**config.mk**
```make
export PLATFORM = asap7
export DESIGN_NAME = alu_seq_ctrl
export DESIGN_NICKNAME = d
export VERILOG_FILES = /design/src/rtl/alu_pkg.sv /design/src/rtl/alu_seq_ctrl_alu.sv /design/src/rtl/alu_seq_ctrl.sv
export SDC_FILE = /design/constraint.sdc
export NUM_CORES = 1
export LEC_CHECK = 0
export CORE_AREA = 1 1 8.7 11.9
export CORNER = BC
export CTS_CLUSTER_DIAMETER = 20
export DETAILED_ROUTE_END_ITERATION = 16
export DIE_AREA = 0 0 9.7 12.9
export DONT_BUFFER_PORTS = 1
export GPL_TIMING_DRIVEN = 0
export PLACE_DENSITY = 0.6
export SYNTH_ARGS = -nofsm -noshare
export SYNTH_HDL_FRONTEND = slang
export SYNTH_SLANG_ARGS = --single-unit
```
**constraint.sdc**
```tcl
# times in ps, capacitances in fF
create_clock -name clk -period 272 [get_ports clk]
set_clock_uncertainty 15 [all_clocks]
set_input_delay 40.8 -clock clk [delete_from_list [all_inputs] [get_ports clk]]
set_output_delay 40.8 -clock clk [all_outputs]
set_load 1 [all_outputs]
```
**src/rtl/alu_pkg.sv**
```systemverilog
// Shared types for the sequential ALU front-end: opcode and FSM state
// encodings, data width, and the illegal-opcode boundary.
package alu_pkg;

    localparam int DATA_W = 4;

    typedef enum logic [3:0] {
        OP_ADD    = 4'b0000,
        OP_SUB    = 4'b0001,
        OP_NEG    = 4'b0010,
        OP_INC    = 4'b0011,
        OP_DEC    = 4'b0100,
        OP_ROTL   = 4'b0101,
        OP_OR     = 4'b0110,
        OP_AND    = 4'b0111,
        OP_XOR    = 4'b1000,
        OP_MAX    = 4'b1001,
        OP_PASS_A = 4'b1010,
        OP_PASS_B = 4'b1011
    } alu_op_e;

    localparam logic [3:0] OP_ILLEGAL_MIN = 4'b1100;

    typedef enum logic [1:0] {
        IDLE = 2'd0,
        EXEC = 2'd1,
        RESP = 2'd2
    } state_e;

    function automatic logic op_is_illegal(input logic [3:0] op);
        return (op >= OP_ILLEGAL_MIN);
    endfunction

endpackage

```
**src/rtl/alu_seq_ctrl_alu.sv**
```systemverilog
// 4-bit combinational ALU. Carry is the raw adder carry-out (subtraction
// carries when no borrow); overflow is signed two's-complement overflow.
module alu
    import alu_pkg::*;
(
    input  logic [DATA_W-1:0] A,
    input  logic [DATA_W-1:0] B,
    input  logic [3:0]        ALUcontrol,
    output logic [DATA_W-1:0] Result,
    output logic              CarryOut,
    output logic              Overflow
);

    logic [DATA_W:0] w_sum;

    // Opcode decode; adder-based ops share a 5-bit sum for the carry bit
    always_comb begin
        w_sum    = '0;
        Result   = '0;
        CarryOut = 1'b0;
        Overflow = 1'b0;
        case (ALUcontrol)
            OP_ADD: begin
                w_sum    = {1'b0, A} + {1'b0, B};
                Result   = w_sum[DATA_W-1:0];
                CarryOut = w_sum[DATA_W];
                Overflow = (A[3] == B[3]) && (w_sum[3] != A[3]);
            end
            OP_SUB: begin
                w_sum    = {1'b0, A} + {1'b0, ~B} + 5'd1;
                Result   = w_sum[DATA_W-1:0];
                CarryOut = w_sum[DATA_W];
                Overflow = (A[3] != B[3]) && (w_sum[3] != A[3]);
            end
            OP_NEG: begin
                w_sum    = {1'b0, ~A} + 5'd1;
                Result   = w_sum[DATA_W-1:0];
                CarryOut = w_sum[DATA_W];
                Overflow = A[3] && w_sum[3];
            end
            OP_INC: begin
                w_sum    = {1'b0, A} + 5'd1;
                Result   = w_sum[DATA_W-1:0];
                CarryOut = w_sum[DATA_W];
                Overflow = !A[3] && w_sum[3];
            end
            OP_DEC: begin
                w_sum    = {1'b0, A} + 5'b01111;
                Result   = w_sum[DATA_W-1:0];
                CarryOut = w_sum[DATA_W];
                Overflow = A[3] && !w_sum[3];
            end
            OP_ROTL:   Result = {A[2:0], A[3]};
            OP_OR:     Result = A | B;
            OP_AND:    Result = A & B;
            OP_XOR:    Result = A ^ B;
            OP_MAX:    Result = ($signed(A) > $signed(B)) ? A : B;
            OP_PASS_A: Result = A;
            OP_PASS_B: Result = B;
            default:   Result = '0;
        endcase
    end

endmodule

```
**src/rtl/alu_seq_ctrl.sv**
```systemverilog
// Clocked command/response front-end around the 4-bit ALU.
// Optional accumulator chaining is enabled by defining ALU_ACC_CHAIN_EN.
module alu_seq_ctrl
    import alu_pkg::*;
#(
    parameter int CNT_W = 8
) (
    input  logic              clk,
    input  logic              rst_n,
    input  logic              cmd_valid,
    output logic              cmd_ready,
    input  logic [3:0]        cmd_op,
    input  logic [DATA_W-1:0] cmd_a,
    input  logic [DATA_W-1:0] cmd_b,
    input  logic              cmd_use_acc,
    output logic              rsp_valid,
    input  logic              rsp_ready,
    output logic [DATA_W-1:0] rsp_result,
    output logic              rsp_carry,
    output logic              rsp_overflow,
    output logic              rsp_illegal,
    output logic [CNT_W-1:0]  op_count
);

    state_e             r_state;
    logic [3:0]         r_op;
    logic [DATA_W-1:0]  r_a;
    logic [DATA_W-1:0]  r_b;
    logic               r_cmd_ready;
    logic               r_rsp_valid;
    logic [DATA_W-1:0]  r_result;
    logic               r_carry;
    logic               r_overflow;
    logic               r_illegal;
    logic [CNT_W-1:0]   r_count;

    logic [DATA_W-1:0]  w_alu_result;
    logic               w_alu_carry;
    logic               w_alu_overflow;
    logic               w_illegal;

`ifdef ALU_ACC_CHAIN_EN
    logic [DATA_W-1:0]  r_acc;
    logic [DATA_W-1:0]  w_a_sel;
    assign w_a_sel = cmd_use_acc ? r_acc : cmd_a;
`else
    logic [DATA_W-1:0]  w_a_sel;
    logic               w_unused_use_acc;
    assign w_a_sel          = cmd_a;
    assign w_unused_use_acc = cmd_use_acc;
`endif

    assign w_illegal = op_is_illegal(r_op);

    alu u_alu (
        .A          (r_a),
        .B          (r_b),
        .ALUcontrol (r_op),
        .Result     (w_alu_result),
        .CarryOut   (w_alu_carry),
        .Overflow   (w_alu_overflow)
    );

    // Control FSM: accept, execute for one cycle, then hold the response until consumed
    always_ff @(posedge clk) begin
        if (!rst_n) begin
            r_state     <= IDLE;
            r_op        <= 4'd0;
            r_a         <= '0;
            r_b         <= '0;
            r_cmd_ready <= 1'b1;
            r_rsp_valid <= 1'b0;
            r_result    <= '0;
            r_carry     <= 1'b0;
            r_overflow  <= 1'b0;
            r_illegal   <= 1'b0;
            r_count     <= '0;
`ifdef ALU_ACC_CHAIN_EN
            r_acc       <= '0;
`endif
        end else begin
            case (r_state)
                IDLE: begin
                    if (cmd_valid) begin
                        r_op        <= cmd_op;
                        r_a         <= w_a_sel;
                        r_b         <= cmd_b;
                        r_cmd_ready <= 1'b0;
                        r_state     <= EXEC;
                    end else begin
                        r_state     <= IDLE;
                    end
                end
                EXEC: begin
                    // Illegal opcodes report all-zero data regardless of ALU output
                    r_result    <= w_illegal ? '0   : w_alu_result;
                    r_carry     <= w_illegal ? 1'b0 : w_alu_carry;
                    r_overflow  <= w_illegal ? 1'b0 : w_alu_overflow;
                    r_illegal   <= w_illegal;
                    r_rsp_valid <= 1'b1;
                    r_state     <= RESP;
`ifdef ALU_ACC_CHAIN_EN
                    if (!w_illegal) begin
                        r_acc <= w_alu_result;
                    end
`endif
                end
                RESP: begin
                    if (rsp_ready) begin
                        r_count     <= r_count + {{(CNT_W-1){1'b0}}, 1'b1};
                        r_rsp_valid <= 1'b0;
                        r_cmd_ready <= 1'b1;
                        r_state     <= IDLE;
                    end else begin
                        r_state     <= RESP;
                    end
                end
                default: begin
                    r_rsp_valid <= 1'b0;
                    r_cmd_ready <= 1'b1;
                    r_state     <= IDLE;
                end
            endcase
        end
    end

    assign cmd_ready    = r_cmd_ready;
    assign rsp_valid    = r_rsp_valid;
    assign rsp_result   = r_result;
    assign rsp_carry    = r_carry;
    assign rsp_overflow = r_overflow;
    assign rsp_illegal  = r_illegal;
    assign op_count     = r_count;

endmodule

```
==> qor.csv, run 1 <==
metric,value,unit
crit_required,296,ps
yosysTopAreaCellShare,26.90,%
setup_ws,1.534,ps
ys.warnings.count,1,
drcViolationCount,0,
slowest_delay,40,ps
synth-seq-cells,31,
tightest_slew,50.85,ps
syn_area,33.61,µm²
wl,751,µm
ff_latch_area,9.054,µm²
synth.avg_cell_area,0.1192,µm²
dieArea,125.1,µm²
slew_violations,0,
grtUsageTotal,7.503,%
cts_max_level,2,
fillers,461,
wl_per_cell,1.878,µm
grt_pass1_wl,1200,µm
cts_made_buffers,5,
reg2reg_to,rsp_result[0]$_SDFFE_PN0P_,
endpoint,rsp_result[0]$_SDFFE_PN0P_,
clock-sinks,31,
num_vias,2588,
finalSetupViolCount,0,
netlist_top_cells_count,"36 x INVx1, 31 x DFFHQNx1, 31 x NAND2x1",
clkTransAtPathRegs,17,ps
place_hpwl,559.8,µm
synth_area_leaders,"DFFHQNx1 27%, NAND2x1 8.1%, OA211x2 6.9%, AND3x1 5.7%, XNOR2x2 4.8%",
design.core.area,82.81,µm²
path_class,reg2reg,
antenna_left,0,
post-place-ws,-24.70,ps
drive_above_1_share,43.75,%
ios,34,
cp-start-kind,register,
hp-class,in2reg,
multi_input_area,20.97,µm²
cap_violations,0,
dieHeight,12.90,µm
worstPathArrival,295,ps
endpoint_kind,register,
synth_seq_area_share,26.90,%
fmax,3697,MHz
rsz0062_at_grt,yes,
path_delay_family,compound AO/OA/AOI/OAI gates,
grt-ovfl-total,0,
grt_pass1_vias,2510,
area_growth,18.35,%
globalplace.congestion,0.5358,
io_buffers,0,
diodes,0,
fin_crit_sh,99.44,%
path_buf_inv,3,
p_leak,26.69,nW
pwr_density_cell,14010,nW/µm²
grt_start_max_net_pins,11,
nNetsFinal,340,
cp_max_fo,10,
timing.critical_path.cells,"BUFx3, AO31x2, AO31x2, INVx2, FAx1, BUFx6f, NAND2x1, OA211x2, OR4x1, OR4x1, OA211x2",
startpoint,r_a[1]$_SDFFE_PN0P_,
clk_latency,42,ps
cpMaxStageDelayCell,DFFHQNx1,
rr_worst_depth,11,
die_w,9.700,µm
cts-root-buf,BUFx4,
finalPower,557.3,µW
drt_first_pass_iters,4,
synthDistinctLibCells,38,
status,"finished, final reports clean",
hold_viol,0,
maxSlewHeadroom,84.11,%
yosysMostFrequentCell,INVx1,
utilization,48.03,%
cts_max_path_buffers,2,
vias_per_cell,6.470,
synthFlopType,DFFHQNx1,
initial_core_util,40.58,%
syn_inst,282,
regToRegSetupSlack,2,ps
period_needed,270.5,ps
rows,40,
timing.rr.start,r_a[1]$_SDFFE_PN0P_,
drtIter0Drc,49,
peakVddDrop,0.002615,V
ys_async_sr_fraction,0,%
synth_area_leader_cell,DFFHQNx1,
synthesis.nets,303,
cp.depth,11,
cts_tree,done,
[layout make-up]
cell class | instances | area share (%)
flip-flops and latches | 31 | 22.76
repair buffers | 30 | 6.268
clock inverters | 1 | 0.1833
clock buffers | 7 | 2.163
plain buffers | 21 | 5.352
multi-input cells | 191 | 52.71
inverters | 39 | 4.692
well taps | 80 | 5.865
[report_power, final]
group / internal (mW) / total [mW] / switching [mW]
registers: 0.186 / 0.193 / 0.00681
clock network: 0.0793 / 0.145 / 0.0657
logic: 0.114 / 0.219 / 0.106
total: 0.379 / 0.557 / 0.178
[cells in the final DEF, fill, tap and decap left out, types with 2 or more instances in the layout]
master	netlist	routed
INVx1	36	31
NAND2x1	31	31
DFFHQNx1	31	30
BUFx2	16	25
AND3x1	22	22
OA211x2	20	20
BUFx3	1	17
AND2x2	13	13
XNOR2x2	10	10
BUFx6f	4	9
OR3x1	9	9
OR4x1	9	9
NOR2x1	8	8
OA21x2	7	7
AND4x1	6	6
AO32x1	6	6
OR2x2	6	6
INVx2	2	5
AO21x1	5	5
BUFx4	0	5
INVx3	1	4
AO22x1	4	4
OAI21x1	4	4
FAx1	4	4
AOI21x1	3	3
MAJx2	3	3
XOR2x2	3	3
OR5x1	3	3
AO31x2	2	2
AND2x4	2	2
OA222x2	2	2
AO221x1	2	2
[routing by layer]
| layer | vias up | global-route usage (%) | routed length [µm] |
|---|---|---|---|
| M1 | 1038 | - | - |
| M2 | 1402 | 14.56 | 273 |
| M3 | 127 | 17.84 | 417 |
| M4 | 21 | 1.395 | 41 |
| M5 | 0 | 2.218 | 20 |
| M6 | 0 | 0 | 0 |
| M7 | - | 0 | 0 |
[worst min path at each step]
| stage | startpoint | to | slack, ps | depth (start not counted) |
|---|---|---|---|---|
| 2_1_floorplan | rsp_carry$_SDFFE_PN0P_ | rsp_carry$_SDFFE_PN0P_ | 24 | 1 |
| 5_1_grt | cmd_b[3] | r_b[3]$_SDFFE_PN0P_ | 1 | 2 |
| 3_3_place_gp | rsp_carry$_SDFFE_PN0P_ | rsp_carry$_SDFFE_PN0P_ | 26 | 1 |
| 6_report | cmd_b[2] | r_b[2]$_SDFFE_PN0P_ | 2 | 2 |
| 3_5_place_dp | rsp_carry$_SDFFE_PN0P_ | rsp_carry$_SDFFE_PN0P_ | 26 | 1 |
| 4_1_cts | cmd_b[2] | r_b[2]$_SDFFE_PN0P_ | 2 | 2 |
[state kept, by name (all words and copies together), names as in the netlist]
register      cells
rsp_result        4
cmd_ready         1
r_a               4
rsp_carry         1
rsp_valid         1
rsp_illegal       1
r_b               4
op_count          8
r_state           2
rsp_overflow      1
r_op              4
[worst reg2reg max path: stages, from the launching register on]
cell	delay, ps
DFFHQNx1	40
BUFx3	23
AO31x2	19
AO31x2	18
INVx2	7
FAx1	18
BUFx6f	19
NAND2x1	8
OA211x2	25
OR4x1	27
OR4x1	23
OA211x2	27
[through the flow]
| step | TNS (ps) | hold WS [ps] | instance area [µm²] | cells |
|---|---|---|---|---|
| 6_report | 0 | 1.898 | 39.77 | 400 |
| 3_5_place_dp | -42.01 | 26.49 | 36.25 | 362 |
| 4_1_cts | 0 | 1.928 | 39.58 | 398 |
| 5_1_grt | -4.015 | 1.019 | 39.77 | 400 |
| 3_3_place_gp | -44.28 | 26.00 | 36.25 | 362 |
| 2_1_floorplan | -7.944 | 24.02 | 33.91 | 282 |
[logic make-up after synthesis]
kind of cell	share of synthesized area, %
adder cells (fa/ha/maj)	3.601
AO/OA/AOI/OAI	21.52
buffers and inverters	10.72
AND/OR/NAND/NOR	30.54
XOR/XNOR	6.725
flip-flops	26.90
[repair_timing]
| item | in CTS | in global routing |
|---|---|---|
| pin swaps | 1 | 1 |
| hold buffers | 13 | 0 |
| endpoints found under the setup margin | 2 | 1 |
| endpoints found under the hold margin | 13 | 0 |
| gates resized for setup | 3 | 1 |
| setup buffers | 15 | 2 |
Note: power is estimated with default switching activity, not from simulation.
==> inputs of run 2 (changes only) <==
ABC_AREA = 1   (was not set)
CORE_AREA = 1 1 9 12.4   (was 1 1 8.7 11.9)
DIE_AREA = 0 0 10 13.4   (was 0 0 9.7 12.9)
==> run 2 against run 1 <==
  * Final area rose by 7.2%
  * Synthesized cell count rose by 11%
  * Fmax rose by 3.6%
  * Critical endpoint is now rsp_result[3]$_SDFFE_PN0P_
  * Sequential power rose by 4%
  * Cell count rose by 8.5%
==> qor.csv, run 2 <==
metric,value,unit,change
synthesis.nets,333,,+9.9%
p_clk_share,29.7,%,+3.7 points
cts_max_level,2,,unchanged
cp-start-kind,register,,
synthAdderAreaFrac,2.941,%,-0.66 points
cap_violations,0,,unchanged
combPwrFrac,36.5,%,-2.9 points
synth.avg_cell_area,0.1176,µm²,-1.3%
dieHeight,13.40,µm,+3.9%
synthFlopType,DFFHQNx1,,
fmax,3832,MHz,+3.6%
power_frac_seq,33.8,%,-0.8 points
drive_above_1_share,37.50,%,-6.3 points
drcViolationCount,0,,unchanged
synth_seq_area_share,24.64,%,-2.3 points
crit_required,292,ps,-5 ps
cts_tree,done,,
initial_core_util,41.74,%,+1.2 points
synthDistinctLibCells,36,,-5.3%
synth-compound-area-share,25.36,%,+3.8 points
tightest_slew,63.78,ps,+12.93 ps
dieArea,134.0,µm²,+7.1%
drtIter0Drc,33,,-33%
largest_reg_flops,8,,unchanged
grt_pass1_vias,2486,,-0.96%
drt_first_pass_iters,2,,-2
antenna_left,0,,unchanged
peakVddDrop,0.003619,V,+38%
cp_max_fo,7,,-3
ys_async_sr_fraction,0,%,unchanged
m4_length,41,µm,unchanged
wl,738,µm,-1.7%
clk_latency,41,ps,about the same
fillers,501,,+8.7%
rr_worst_depth,11,,unchanged
slew_violations,0,,unchanged
clkTransAtPathRegs,16,ps,about the same
cts_max_path_buffers,2,,unchanged
ys.warnings.count,1,,unchanged
route.m3.wl,415,µm,-0.48%
grt-ovfl-total,0,,unchanged
rows,41,,+2.5%
yosysTopAreaCellShare,24.64,%,-2.3 points
grt_start_max_net_pins,11,,unchanged
wl_per_cell,1.700,µm,-9.4%
synth_area_leader_cell,DFFHQNx1,,
syn_area,36.68,µm²,+9.2%
yosys.area_share.simple,32.23,%,+1.7 points
grt_pass1_wl,1175,µm,-2.1%
layout_common_cells,"46 x NAND2x1, 37 x INVx1, 35 x BUFx2, 32 x NOR2x1",,
p_int,392.5,µW,+3.6%
synth_xor_area_share,4.452,%,-2.3 points
die_w,10,µm,+3.1%
num_vias,2511,,-3.0%
p_leak,26.83,nW,+0.51%
hold_depth,3,,+1
synth-seq-cells,31,,unchanged
finalPower,591.9,µW,+6.2%
synth_area_leaders,"DFFHQNx1 25%, NAND2x1 11%, OA21x2 8.3%, NOR2x1 7.6%, AOI21x1 5.7%",,
dpl_cell_area,39.07,µm²,+7.8%
clock-sinks,31,,unchanged
nNetsFinal,372,,+9.4%
worstPathArrival,281,ps,-14 ps
design.core.area,87.87,µm²,+6.1%
vias_per_cell,5.786,,-11%
area_growth,16.26,%,
path_class,reg2reg,,
p_switching,199.3,µW,+12%
io_buffers,0,,unchanged
period_needed,261.0,ps,-9.494 ps
pwr_density_cell,13880,nW/µm²,-0.94%
netlist_top_cells_count,"46 x NAND2x1, 37 x INVx1, 32 x NOR2x1",,
synth_comb_area_leader,simple AND/OR/NAND/NOR gates,,
maxSlewHeadroom,80.07,%,-4.0 points
syn_inst,312,,+11%
ios,34,,unchanged
switching_share,33.68,%,+1.7 points
final_area,42.65,µm²,+7.2%
grtUsageTotal,7.120,%,-0.38 points
drt-m2-wl,252,µm,-7.7%
hp-class,in2reg,,
yosysMostFrequentCell,NAND2x1,,
endpoint_kind,register,,
globalplace.congestion,0.5574,,+4.0%
status,"finished, final reports clean",,
cts_made_buffers,5,,unchanged
cts-root-buf,BUFx4,,
hold_viol,0,,unchanged
place_hpwl,596.1,µm,+6.5%
final_common_cell,NAND2x1,,
diodes,0,,unchanged
finalSetupViolCount,0,,unchanged
whs,0.8719,ps,-1.026 ps
fin_crit_sh,95.95,%,-3.5 points
run 2: path summary, 6_finish.rpt:
path	from	endpoint	slack [ps]
worst min-delay path	rsp_ready	op_count[7]$_SDFFE_PN0P_	0.9
worst max register to register	r_a[1]$_SDFFE_PN0P_	rsp_result[3]$_SDFFE_PN0P_	11
worst max-delay path	r_a[1]$_SDFFE_PN0P_	rsp_result[3]$_SDFFE_PN0P_	11
worst min register to register	rsp_result[2]$_SDFFE_PN0P_	rsp_result[2]$_SDFFE_PN0P_	30
run 2: final cells by class:
class,count,area (µm²),area share (%)
plain buffers,12,1.400,3.282
multi-input cells,220,23.84,55.90
well taps,82,2.391,5.607
flip-flops and latches,31,9.054,21.23
inverters,49,2.406,5.641
clock buffers,8,1.181,2.769
repair buffers,32,2.377,5.573
run 2: through the flow:
stage               setup TNS (ps)  util (%)  worst slack, ps  std cells
global route              -0.01807     48.53         -0.01807        434
detailed placement               0     44.47           0.6005        394
floorplan                        0         -            22.18        312
global placement                 0     44.47           0.7754        394
CTS                              0     48.22            4.789        431
finish                           0     48.53            11.03        434
run 2: worst max-delay path, cell delays in order (launching register included):
cell	delay, ps
DFFHQNx1	42
BUFx4f	20
INVx3	14
MAJx2	24
AOI21x1	15
INVx2	11
FAx1	53
OAI21x1	16
NOR2x1	10
NAND2x1	12
NOR2x1	9
AOI21x1	9
run 2: per-layer routing:
layer | share of wire (%) | GRT usage [%]
M7 | 0 | 0
M6 | 0 | 0
M5 | 3.9 | 2.587
M4 | 5.6 | 2.084
M3 | 56 | 16.48
M2 | 34 | 13.01
run 2: power by group through the flow:
stage	combinational, mW	clock [mW]	sequential, mW
CTS	0.213	0.179	0.200
finish	0.216	0.176	0.200
global placement	0.200	0	0.206
floorplan	0.183	0	0.205
detailed placement	0.201	0	0.206
global route	0.226	0.184	0.201
run 2: logic make-up (layout without fill, tap and decap cells):
group	count (synthesis)	in the layout
compound gates	85	85
xor+xnor	10	10
buf+inv	61	101
flops	31	31
simple gates	119	119
fa+ha+maj	6	6
run 2: repair_timing:
action | 4_1_cts | 5_1_grt
setup endpoints to repair | 0 | 1
hold endpoints to repair | 15 | 0
setup buffers | 0 | 3
gates resized for setup | 0 | 1
hold buffers | 29 | 0
==> inputs of run 3 (changes only) <==
REMOVE_ABC_BUFFERS = 1   (was not set)
==> run 3 against run 2 <==
  * Cell count decreased by 3.5%
  * Combinational power decreased by 9.7%
  * Sequential share of layout area increased by 1.1 points
  * Clock-buffer cell count decreased by 1
  * Critical endpoint unchanged
==> qor.csv, run 3 (same netlist as run 2, synthesis figures left out) <==
metric,value,unit,change
status,"finished, final reports clean",,
rows,41,,unchanged
antenna_left,0,,unchanged
grt_start_max_net_pins,21,,+10
multi_input_area,23.84,µm²,unchanged
m2_usage,12.12,%,-0.89 points
nNetsFinal,358,,-3.8%
cts_max_level,2,,unchanged
final_area,40.84,µm²,-4.2%
die_w,10,µm,unchanged
regToRegSetupSlack,14,ps,+3 ps
busiest_layer,M3,,
ios,34,,unchanged
diodes,0,,unchanged
timing.rr.start,r_b[0]$_SDFFE_PN0P_,,
layout_common_cells,"46 x NAND2x1, 37 x INVx1, 32 x NOR2x1, 30 x OA21x2, 27 x BUFx2",,
endpoint_kind,register,,
maxSlewHeadroom,73.91,%,-6.2 points
place_hpwl,537.7,µm,-9.8%
hold_depth,3,,unchanged
dpl_cell_area,37.67,µm²,-3.6%
slew_violations,0,,unchanged
drcViolationCount,0,,unchanged
largest_reg_flops,8,,unchanged
hp-class,in2reg,,
pwr_density_cell,13190,nW/µm²,-5.0%
cts_max_path_buffers,2,,unchanged
drtIter0Drc,45,,+36%
tightest_slew,83.50,ps,+19.72 ps
clk_latency,41,ps,about the same
path_class,reg2reg,,
min_from,rsp_ready,,
io_buffers,0,,unchanged
worstPathArrival,277,ps,-4 ps
area_growth,11.33,%,
grt-ovfl-total,0,,unchanged
totalNegativeSetupSlack,0,ps,unchanged
dieHeight,13.40,µm,unchanged
grtUsagem3,15.41,%,-1.1 points
finalSetupViolCount,0,,unchanged
cts_tree,done,,
wl_per_cell,1.601,µm,-5.8%
globalplace.congestion,0.5199,,-6.7%
cp_max_fo,6,,-1
drt_first_pass_iters,2,,unchanged
cap_violations,0,,unchanged
wl,671,µm,-9.1%
vias_per_cell,5.816,,+0.53%
hold_viol,0,,unchanged
dieArea,134.0,µm²,unchanged
rsz0062_at_grt,no,,
period_needed,258.5,ps,-2.502 ps
p_leak,24.97,nW,-6.9%
cts-root-buf,BUFx4,,
peakVddDrop,0.002808,V,-22%
design.core.area,87.87,µm²,unchanged
utilization,46.47,%,-2.1 points
grt_pass1_vias,2452,,-1.4%
final_common_cell,NAND2x1,,
fin_crit_sh,95.03,%,-0.92 points
rr_worst_depth,11,,unchanged
initial_core_util,41.74,%,unchanged
cts_made_buffers,5,,unchanged
hold_end,op_count[6]$_SDFFE_PN0P_,,
num_vias,2437,,-2.9%
grt_pass1_wl,1125,µm,-4.3%
fmax,3869,MHz,+0.97%
clock-sinks,31,,unchanged
crit_required,290,ps,-2 ps
drive_above_1_share,35.91,%,-1.6 points
ff_latch_area,9.113,µm²,+0.64%
fillers,514,,+2.6%
grtUsageTotal,6.621,%,-0.50 points
gr-usage-m4,1.900,%,-0.18 points
cp-start-kind,register,,
reg2reg_to,rsp_result[3]$_SDFFE_PN0P_,,
clkTransAtPathRegs,16,ps,about the same
==> run 3: cell count changes in the layout (fill, tap and decap cells not counted) <==
cell      before  now
BUFx2         35   27
BUFx6f         4    0
DFFHQNx1      30   26
DFFHQNx2       1    5
BUFx4f         3    1
BUFx12         0    1
BUFx12f        1    0
BUFx24         1    0
==> run 3: how the worst max path moves through the flow <==
stage / cells after the start / start / endpoint / slack [ps]
floorplan: 10 / r_a[1]$_SDFFE_PN0P_ / rsp_result[3]$_SDFFE_PN0P_ / 10
global placement: 10 / r_a[2]$_SDFFE_PN0P_ / rsp_result[3]$_SDFFE_PN0P_ / -9
detailed placement: 10 / r_a[2]$_SDFFE_PN0P_ / rsp_result[3]$_SDFFE_PN0P_ / -10
CTS: 10 / r_b[2]$_SDFFE_PN0P_ / rsp_result[3]$_SDFFE_PN0P_ / 0.8
global route: 10 / r_b[2]$_SDFFE_PN0P_ / rsp_result[3]$_SDFFE_PN0P_ / 3
finish: 11 / r_b[0]$_SDFFE_PN0P_ / rsp_result[3]$_SDFFE_PN0P_ / 14
==> run 3: metrics by stage <==
step | hold slack [ps] | std cells | total power [mW] | worst slack (ps)
2_1_floorplan | 22.43 | 300 | 0.3758 | 9.792
3_3_place_gp | 24.40 | 382 | 0.3919 | -9.199
3_5_place_dp | 24.43 | 382 | 0.3926 | -9.690
4_1_cts | 1.312 | 416 | 0.5413 | 0.7574
5_1_grt | 1.554 | 419 | 0.5583 | 3.035
6_report | 1.066 | 419 | 0.5386 | 13.53
==> run 3: final cells by class <==
type / instances / area share (%)
multi-input cells: 220 / 58.37
flip-flops and latches: 31 / 22.31
inverters: 49 / 5.891
well taps: 82 / 5.855
repair buffers: 30 / 5.462
clock buffers: 7 / 2.106
==> run 3: where the power goes <==
group	internal, mW	switching (mW)
combinational	0.0847	0.110
sequential	0.188	0.0193
clock	0.0774	0.0597
==> run 3: repair_timing <==
action                     CTS  global route
hold endpoints to repair    21             0
gates resized for setup      2             3
setup buffers                0             3
hold buffers                27             0
cloned                       0             0
setup endpoints to repair    1             1
==> run 3: worst max-delay path: stages, from the launching register on <==
cell and delay (ps):
DFFHQNx2 54, INVx1 15, NAND2x1 11, MAJx2 22, AOI21x1 14, INVx2 10
FAx1 48, OAI21x1 17, NOR2x1 11, NAND2x1 13, NOR2x1 9, AOI21x1 9
==> run 3: layer usage <==
metal | wire length (µm) | vias to the layer above
M7 | 0 | -
M6 | 0 | 0
M5 | 24 | 0
M4 | 36 | 24
M3 | 372 | 76
M2 | 238 | 1309
M1 | - | 1028
